## src/rtl/rbm_layer_pipe.sv

```systemverilog
// rtl/rbm_layer_pipe.sv - RBM hidden-layer evaluator: lane-parallel accumulate, saturate, threshold/stochastic sample
module rbm_layer_pipe #(
  parameter int          IN_DIM  = 16,
  parameter int          OUT_DIM = 8,
  parameter int          LANES   = 4,
  parameter int          ACC_W   = 16,
  parameter int          W_W     = 12,
  parameter int          SIG_W   = 8,
  parameter logic [15:0] SEED    = 16'hACE1,
  localparam int         DEPTH   = IN_DIM * OUT_DIM + OUT_DIM,
  localparam int         AW      = $clog2(DEPTH)
) (
  input  logic               clock,
  input  logic               reset_n,
  input  logic               start,
  input  logic               det_mode,
  input  logic [IN_DIM-1:0]  in_data,
  input  logic               w_we,
  input  logic [AW-1:0]      w_addr,
  input  logic [W_W-1:0]     w_data,
  output logic               w_err,
  output logic               busy,
  output logic               done,
  output logic [OUT_DIM-1:0] out_data
);

  localparam int K      = (IN_DIM + LANES - 1) / LANES;
  localparam int KW     = $clog2(K * LANES + 1);
  localparam int JW     = (OUT_DIM > 1) ? $clog2(OUT_DIM) : 1;
  localparam int IW     = (IN_DIM > 1) ? $clog2(IN_DIM) : 1;
  localparam int SUM_W  = W_W + $clog2(LANES + 1);
  localparam int FW     = ((ACC_W > SUM_W) ? ACC_W : SUM_W) + 2;
  localparam int BIAS_BASE = IN_DIM * OUT_DIM;

  // Symmetric saturation limits keep -(2^(ACC_W-1)) out so negation never overflows.
  localparam longint              SAT_HI_L = (64'sd1 <<< (ACC_W - 1)) - 64'sd1;
  localparam logic signed [FW-1:0] SAT_HI  = FW'(SAT_HI_L);
  localparam logic signed [FW-1:0] SAT_LO  = -SAT_HI;

  // Hard sigmoid: slope 1/4 around the mid-code, clamped to the SIG_W range.
  localparam int                      SIG_SHIFT = 2;
  localparam logic signed [ACC_W:0]   SIG_MID   = (ACC_W + 1)'(1 << (SIG_W - 1));
  localparam logic signed [ACC_W:0]   SIG_MAX   = (ACC_W + 1)'((1 << SIG_W) - 1);

  typedef enum logic [2:0] {
    S_IDLE,
    S_BIAS,
    S_ACCUM,
    S_SAMPLE,
    S_DONE
  } state_t;

  state_t                   r_state;
  logic                     r_busy;
  logic                     r_done;
  logic                     r_w_err;
  logic [OUT_DIM-1:0]       r_out;
  logic signed [ACC_W-1:0]  r_acc;
  logic [JW-1:0]            r_j;
  logic [KW-1:0]            r_k;
  logic [15:0]              r_lfsr;
  logic [IN_DIM-1:0]        r_in;
  logic                     r_det;

  logic signed [W_W-1:0]    r_mem [DEPTH];

  logic                     w_addr_ok;
  logic                     w_wr_ok;
  logic signed [FW-1:0]     w_lane_sum;
  logic signed [FW-1:0]     w_acc_full;
  logic signed [ACC_W-1:0]  w_acc_sat;
  logic signed [ACC_W-1:0]  w_bias_ext;
  logic signed [ACC_W:0]    w_sig_lin;
  logic [SIG_W-1:0]         w_sig;
  logic                     w_k_last;
  logic                     w_j_last;
  logic                     w_sample_bit;
  logic [15:0]              w_lfsr_next;

  assign w_addr_ok = ({1'b0, w_addr} < (AW + 1)'(DEPTH));
  assign w_wr_ok   = w_we && (r_state == S_IDLE) && w_addr_ok;

  // Weight/bias storage has no reset; only IDLE-state in-range writes land.
  always_ff @(posedge clock) begin
    if (w_wr_ok) begin
      r_mem[w_addr] <= w_data;
    end
  end

  // Gated sum of this cycle's lanes; lanes past the last visible input add nothing.
  always_comb begin : lane_sum
    int v_idx;
    w_lane_sum = '0;
    v_idx      = 0;
    for (int l = 0; l < LANES; l++) begin
      v_idx = int'(r_k) + l;
      if (v_idx < IN_DIM) begin
        if (r_in[IW'(v_idx)]) begin
          w_lane_sum = w_lane_sum + FW'(r_mem[AW'(v_idx * OUT_DIM + int'(r_j))]);
        end
      end
    end
  end

  // Full-precision accumulate followed by symmetric saturation back to ACC_W.
  always_comb begin
    w_acc_full = FW'(r_acc) + w_lane_sum;
    if (w_acc_full > SAT_HI) begin
      w_acc_sat = ACC_W'(SAT_HI);
    end else if (w_acc_full < SAT_LO) begin
      w_acc_sat = ACC_W'(SAT_LO);
    end else begin
      w_acc_sat = ACC_W'(w_acc_full);
    end
  end

  assign w_bias_ext = ACC_W'(r_mem[AW'(BIAS_BASE + int'(r_j))]);

  // Sigmoid of the current accumulator as an unsigned SIG_W probability code.
  always_comb begin
    w_sig_lin = (ACC_W + 1)'(r_acc >>> SIG_SHIFT) + SIG_MID;
    if (w_sig_lin < 0) begin
      w_sig = '0;
    end else if (w_sig_lin > SIG_MAX) begin
      w_sig = SIG_W'(SIG_MAX);
    end else begin
      w_sig = SIG_W'(w_sig_lin);
    end
  end

  assign w_k_last     = (int'(r_k) + LANES >= IN_DIM);
  assign w_j_last     = (r_j == JW'(OUT_DIM - 1));
  assign w_sample_bit = r_det ? (r_acc > 0) : (w_sig > r_lfsr[SIG_W-1:0]);
  assign w_lfsr_next  = {r_lfsr[0] ^ r_lfsr[2] ^ r_lfsr[3] ^ r_lfsr[5], r_lfsr[15:1]};

  // Control FSM with registered busy/done/w_err/out_data and datapath registers.
  always_ff @(posedge clock or negedge reset_n) begin
    if (!reset_n) begin
      r_state <= S_IDLE;
      r_busy  <= 1'b0;
      r_done  <= 1'b0;
      r_w_err <= 1'b0;
      r_out   <= '0;
      r_acc   <= '0;
      r_j     <= '0;
      r_k     <= '0;
      r_lfsr  <= SEED;
      r_in    <= '0;
      r_det   <= 1'b0;
    end else begin
      r_w_err <= w_we && !((r_state == S_IDLE) && w_addr_ok);
      case (r_state)
        S_IDLE: begin
          r_done <= 1'b0;
          if (start) begin
            r_in    <= in_data;
            r_det   <= det_mode;
            r_j     <= '0;
            r_busy  <= 1'b1;
            r_state <= S_BIAS;
          end
        end
        S_BIAS: begin
          r_acc   <= w_bias_ext;
          r_k     <= '0;
          r_state <= S_ACCUM;
        end
        S_ACCUM: begin
          r_acc <= w_acc_sat;
          r_k   <= r_k + KW'(LANES);
          if (w_k_last) begin
            r_state <= S_SAMPLE;
          end
        end
        S_SAMPLE: begin
          r_out[r_j] <= w_sample_bit;
          r_lfsr     <= w_lfsr_next;
          if (w_j_last) begin
            r_busy  <= 1'b0;
            r_done  <= 1'b1;
            r_state <= S_DONE;
          end else begin
            r_j     <= r_j + 1'b1;
            r_state <= S_BIAS;
          end
        end
        S_DONE: begin
          r_done  <= 1'b0;
          r_state <= S_IDLE;
        end
        default: begin
          r_busy  <= 1'b0;
          r_done  <= 1'b0;
          r_state <= S_IDLE;
        end
      endcase
    end
  end

  assign w_err    = r_w_err;
  assign busy     = r_busy;
  assign done     = r_done;
  assign out_data = r_out;

endmodule

```

## config.mk

```make
export PLATFORM = asap7
export DESIGN_NAME = rbm_layer_pipe
export DESIGN_NICKNAME = d
export VERILOG_FILES = /design/src/rtl/rbm_layer_pipe.sv
export SDC_FILE = /design/constraint.sdc
export NUM_CORES = 2
export LEC_CHECK = 0
export BUFFER_PORTS_ARGS = -buffer_cell BUFx2_ASAP7_75t_R
export CAP_MARGIN = 0
export CORE_UTILIZATION = 65
export CORNER = TC
export CTS_BUF_LIST = BUFx8_ASAP7_75t_R
export DETAILED_ROUTE_END_ITERATION = 6
export GPL_TIMING_DRIVEN = 1
export MAX_ROUTING_LAYER = M5
export PLACE_DENSITY = 0.84
export SYNTH_ARGS = -nofsm -noshare
export SYNTH_HDL_FRONTEND = slang
export SYNTH_SLANG_ARGS = --single-unit
export TNS_END_PERCENT = 1
```

## constraint.sdc

```tcl
# times in ps, capacitances in fF
create_clock -name clock -period 1900 [get_ports clock]
set_input_delay 0 -clock clock [delete_from_list [all_inputs] [get_ports clock]]
set_output_delay 0 -clock clock [all_outputs]
set_load 2 [all_outputs]
```

# [Word level (Yosys, flattened, before mapping)]
# Memories as Yosys holds them, arrays and structs flattened.
# Index checks and enable logic that the tools add are counted.
[totals] ff_bits=71 ramBits=1632 word_cells=120 mem_count=1
[memory_table] name="r_mem" depth=136 width=12 rd=5 rd_ports_with_merged_regs=0 wr=1 line="65" text="logic signed [W_W-1:0] r_mem [DEPTH];"
[classes] addsub=16 order_cmp=18 n_eq_ne=9 n_mux=44 n_bitwise=5 reduce_logical=16
[op_table] operator="2-to-1 mux 18 bit" n=8
[op_table] operator="adder 18 x 12 -> 18 bit" n=3
[op_table] operator="adder 8 x 3 -> 8 bit" n=4
[op_table] operator="2-to-1 mux 16 bit" n=2
[op_table] operator="one-hot mux 16 bit (2 select lines)" n=1
[op_table] operator="< comparator 4 x 6 -> 1 bit, second input constant" n=4
[op_table] operator="adder 16 x 18 -> 18 bit" n=1
[op_table] operator="> comparator 18 x 16 -> 1 bit, second input constant" n=1
[op_table] operator="< comparator 18 x 16 -> 1 bit, second input constant" n=1
[op_table] operator="< comparator 6 x 5 -> 1 bit, second input constant" n=3
[op_table] operator="binary-select mux 1 bit (select 4 bit)" n=4
[op_table] operator="> comparator 16 x 1 -> 1 bit, second input constant" n=1
[op_table] operator="2-to-1 mux 8 bit" n=2
[op_table] operator="adder 14 x 9 -> 15 bit, second input constant" n=1
[op_table] operator="> comparator 15 x 9 -> 1 bit, second input constant" n=1
[op_table] operator="< comparator 15 x 1 -> 1 bit, second input constant" n=1
[op_table] operator="2-to-1 mux 1 bit" n=15
[op_table] operator="2-to-1 mux 3 bit" n=5
[op_table] operator="adder 5 x 2 -> 6 bit, second input constant" n=2
[op_table] operator="one-hot mux 3 bit (4 select lines)" n=1
[op_table] operator="one-hot mux 5 bit (2 select lines)" n=1
[op_table] operator="adder 8 x 3 -> 8 bit, first input constant" n=1
[op_table] operator="bitwise mux 8 bit" n=1
[op_table] operator="> comparator 8 bit" n=1
[op_table] operator="other kinds (27)" n=43

# [Longest topological paths before layout]
[depth] word_depth=19 mapped_depth=58

# [Least setup slack after synthesis]
# OpenSTA, ideal clock, no wires.
[synth_path] kind="reg2reg" start="register r_j[1]" end="register r_acc[7]" setup_time_ps=28.0 arrival_ps=1746.0 t_required_ps=1872.0 setup_slack_ps=126.0 stages_incl_launch_ff=57 cell_sequence="DFFASRHQNx1 BUFx12f BUFx12f BUFx12f BUFx4f BUFx2 BUFx3 BUFx3 BUFx3 BUFx3 BUFx4f BUFx3 BUFx2 BUFx2 BUFx2 BUFx2 BUFx2 BUFx2 [... 21 more ...] AO221x1 AND4x1 OA211x2 MAJx2 XOR2x2 XNOR2x2 AO222x2 AO32x1 AO21x1 AO31x2 OA21x2 AO21x1 FAx1 INVx1 OA21x2 BUFx2 OA21x2 OAI22x1"
[synth_via] elab_chain_len=18 elab_cells_between_ends=23 classes_between="add/sub: 9; order compare: 2; mux: 11; memory: 1"
[synth_rtl] element="start: declaration" line="59" text="logic [JW-1:0] r_j;"
[synth_rtl] element="start signal: assignment" line="183" text="r_j <= r_j + 1'b1;"
[synth_rtl] element="adder 8 x 3 -> 8 bit" line="99" text="w_lane_sum = w_lane_sum + FW'(r_mem[AW'(v_idx * OUT_DIM + int'(r_j))]);"
[synth_rtl] element="memory (136 x 12 bit) *"
[synth_rtl] element="2-to-1 mux 18 bit" line="98" text="if (r_in[IW'(v_idx)]) begin"
[synth_rtl] element="2-to-1 mux 18 bit" line="97" text="if (v_idx < IN_DIM) begin"
[synth_rtl] element="adder 18 x 12 -> 18 bit" line="99"
[synth_rtl] element="2-to-1 mux 18 bit" line="98"
[synth_rtl] element="2-to-1 mux 18 bit" line="97"
[synth_rtl] element="adder 18 x 12 -> 18 bit" line="99"
[synth_rtl] element="[... 2 more ...]"
[synth_rtl] element="adder 18 x 12 -> 18 bit" line="99"
[synth_rtl] element="2-to-1 mux 18 bit" line="98"
[synth_rtl] element="2-to-1 mux 18 bit" line="97"
[synth_rtl] element="adder 16 x 18 -> 18 bit" line="107" text="w_acc_full = FW'(r_acc) + w_lane_sum;"
[synth_rtl] element="< comparator 18 x 16 -> 1 bit" line="110" text="end else if (w_acc_full < SAT_LO) begin"
[synth_rtl] element="2-to-1 mux 16 bit" line="110"
[synth_rtl] element="2-to-1 mux 16 bit" line="108" text="if (w_acc_full > SAT_HI) begin"
[synth_rtl] element="one-hot mux 16 bit (2 select lines) *" line="152" text="case (r_state)"
[synth_rtl] element="end signal: assignment" line="164" text="r_acc <= w_bias_ext;"
[synth_rtl] element="end signal: assignment" line="169" text="r_acc <= w_acc_sat;"
[synth_rtl] element="end: declaration" line="58" text="logic signed [ACC_W-1:0] r_acc;"
# Every way passes the cells marked *; elsewhere a longest branch is shown, timed or not.
# A chain may end at the register's enable or synchronous reset.

# [Worst setup path in the final report]
[layout_path] start="register r_j[1]" end="register r_acc[6]"
# Same word-level chain as after synthesis.

==> results_dict.tcl <==
set metrics [dict create \
    status "completed" \
    r2r_end "r_acc[6]" \
    yosys_most_used_dff "DFFHQNx1" \
    ir_worst_vdd_mv 7.12 \
    start_kind "flop" \
    placed_area_um2 1170 \
    ff2ff_path_depth 43 \
    netlist_area_um2 1220 \
    layout_commonest_cell "DFFHQNx1" \
    tns_ps 0 \
    drt-m2-wl_um 10100 \
    m3_length_um 14700 \
    rsz0062_at_grt "false" \
    wl_per_cell_um 3.17 \
    antennaDiodeCount 0 \
    max-cap-violations 0 \
    grt_overflow 0 \
    cts_buffer_depth 3 \
    cts_tree "built" \
    design_area_um2 1240 \
    tightestPinTransition_ps 292 \
    syn2layout_area_growth_pct 1.64 \
    ys_ff_latch 1701 \
    crit_type "reg -> reg" \
    drive_gt1_frac 0.229 \
    ios 52 \
    cts_sinks 1701 \
    syn_avg_cell_area_um2 0.127 \
    clkLatencyLatePin_ps 120 \
    nFillCells 8923 \
    slowest_stage "FAx1" \
    dr_wl_m4_um 5610 \
    crit_top_cell "AO21x1" \
    dpl.hpwl_um 18400 \
    drc 0 \
    endpoint_kind "flop" \
    critical-path-max-stage-delay_ps 96 \
    min_to "r_mem[5][5]" \
    grt_max_degree 157 \
    portBuffers 51 \
    cts_buffers 192 \
    total_power_mw 4.77 \
    routed_wl_um 31100 \
    final_cells 9823 \
    die_w_um 45.3 \
    die_area_um2 2050 \
    critical_path.max_fanout 97 \
    layout.nets 9332 \
    fin_crit_ps 1685 \
    hp-start "w_data[5]" \
    die_h_um 45.3 \
    rr_startpoint "r_j[1]" \
    grt_pass1_wl_um 45300 \
    setup_viol 0 \
    finalMaxSlewViolations 0 \
    grt_pass1_vias 76100 \
    cts_resized 0 \
    drt-initial-drc-count 2167 \
    cts_root_buf "BUFx8" \
    grt_use_total 0.228 \
    r2r_setup_slack_ps 215 \
    synth_seq_area_share 0.412 \
    viasPerCell 9.05 \
    core-area_um2 1870 \
    fin_skew_ps 12.7 \
    leakagePower_nw 1140 \
    critPathArrivalTime_ps 1795 \
    gp_congestion 0.727 \
    hold_depth 6 \
    finalHoldViolCount 0 \
    p_per_area_nw_per_um2 3850 \
    cts_setup_buffers 0 \
    dr.pass1.iters 6 \
    critPathRequiredTime_ps 2010 \
    clkTransAtPathRegs_ps 17 \
    vias 88900 \
    cts_hold_buf 207 \
    finalCritPeriodShare 0.887 \
    slew-limit-headroom 0.0885 \
    start_util 0.652 \
    num_rows 160 \
    ys_async_sr_fraction 0.0406 \
    dp.cells 9265 \
    layout_common_cells "1632 x DFFHQNx1, 1617 x AO21x1, 1248 x NOR2x1" \
    htreeDepth 4 \
    postSynthCellCount 9616 \
    yosysWarnings 1 \
    synth_cell_types 54 \
    drtAntennaViolNets 0 \
    hold_class "in -> reg" \
    fmax_ghz 0.593 \
]
==> stage by stage <==
stage                     hold slack (ps)  utilization  setup WS (ps)
final                                8.47        0.663            215
after global routing                 1.99        0.663            208
after CTS                           0.247        0.662            273
after detailed placement            -1.06        0.628            281
after global placement              -1.22        0.628            301
after floorplan                     -26.7            -            126
==> worst max path at each step <==
stage | slack [ps] | to | from | cells after the start
final | 215 | r_acc[6] | r_j[1] | 43
after global routing | 208 | r_acc[1] | r_j[1] | 43
after CTS | 273 | r_acc[1] | r_j[0] | 42
after detailed placement | 281 | r_acc[1] | r_j[0] | 42
after global placement | 301 | r_acc[6] | r_j[0] | 43
after floorplan | 126 | r_acc[7] | r_j[1] | 56
==> area by class of cell <==
class / instances / area, um^2 / share of cell area
clock buffer: 241 / 42.2 / 0.0340
clock inverter: 105 / 5.99 / 0.00484
inverter: 596 / 26.4 / 0.0213
multi-input combinational: 6360 / 617 / 0.498
sequential: 1701 / 502 / 0.405
tap: 401 / 11.7 / 0.00944
tie: 69 / 3.02 / 0.00244
timing repair buffer: 350 / 30.4 / 0.0245
==> logic make-up (layout without fill, tap and decap cells) <==
| logic type | Yosys count | count (layout) | share of synthesized area |
|---|---|---|---|
| AND/OR/NAND/NOR | 3136 | 3136 | 0.228 |
| flip-flops | 1701 | 1701 | 0.412 |
| XOR/XNOR | 37 | 37 | 0.00489 |
| other | 1 | 69 | 0.0000359 |
| adder cells (fa/ha/maj) | 38 | 38 | 0.00535 |
| AO/OA/AOI/OAI | 3149 | 3149 | 0.268 |
| buffers and inverters | 1554 | 1292 | 0.0817 |
==> cells in the mapped netlist, types with 42 or more instances <==
library cell     n  area, um^2
DFFHQNx1      1632         476
AO21x1        1617         141
NOR2x1        1248         109
NAND2x1        890        77.9
BUFx2          877        63.9
INVx1          594        26.0
OA21x2         519        53.0
OA211x2        473        55.2
AND3x1         287        25.1
OR3x1          228        19.9
AND2x2         217        19.0
OAI21x1        142        16.6
OR2x2          128        11.2
AO221x1         71        10.4
DFFASRHQNx1     69        26.2
AND4x1          62        6.33
AOI21x1         60        7.00
AO32x1          49        5.72
BUFx3           45        3.94
OA22x2          42        6.12
==> power by group <==
group	total (mW)	internal [mW]	switching, mW	leakage [nW]
Combinational	2.72	1.21	1.51	723
Clock	0.824	0.439	0.385	61.9
Sequential	1.22	1.16	0.0599	360
==> flip-flops by register name, summed over array words and instances (netlist names) <==
signal / flops
r_state: 3
r_j: 3
r_lfsr: 16
r_k: 3
out_data: 8
busy: 1
r_in: 16
w_err: 1
r_acc: 16
r_det: 1
done: 1
r_mem: 1632
==> critical path, delay by kind of cell (launching register included) <==
kind	cells	cell delay, ps
AOI/OAI and AO/OA	18	525
buffers and inverters	7	332
adders and majority gates	6	248
and+or+nand+nor	7	234
xor gates and xnor gates	5	175
DFF	1	59
==> per-layer routing <==
| metal | up-vias | GRT usage | share of wire |
|---|---|---|---|
| M2 | 48100 | 0.426 | 0.32 |
| M5 | 0 | 0.0257 | 0.022 |
| M1 | 31600 | - | - |
| M3 | 8427 | 0.351 | 0.47 |
| M6 | 0 | - | 0 |
| M4 | 727 | 0.0533 | 0.18 |
| M7 | - | - | 0 |
No activity file was read; power rests on OpenSTA's default activity.
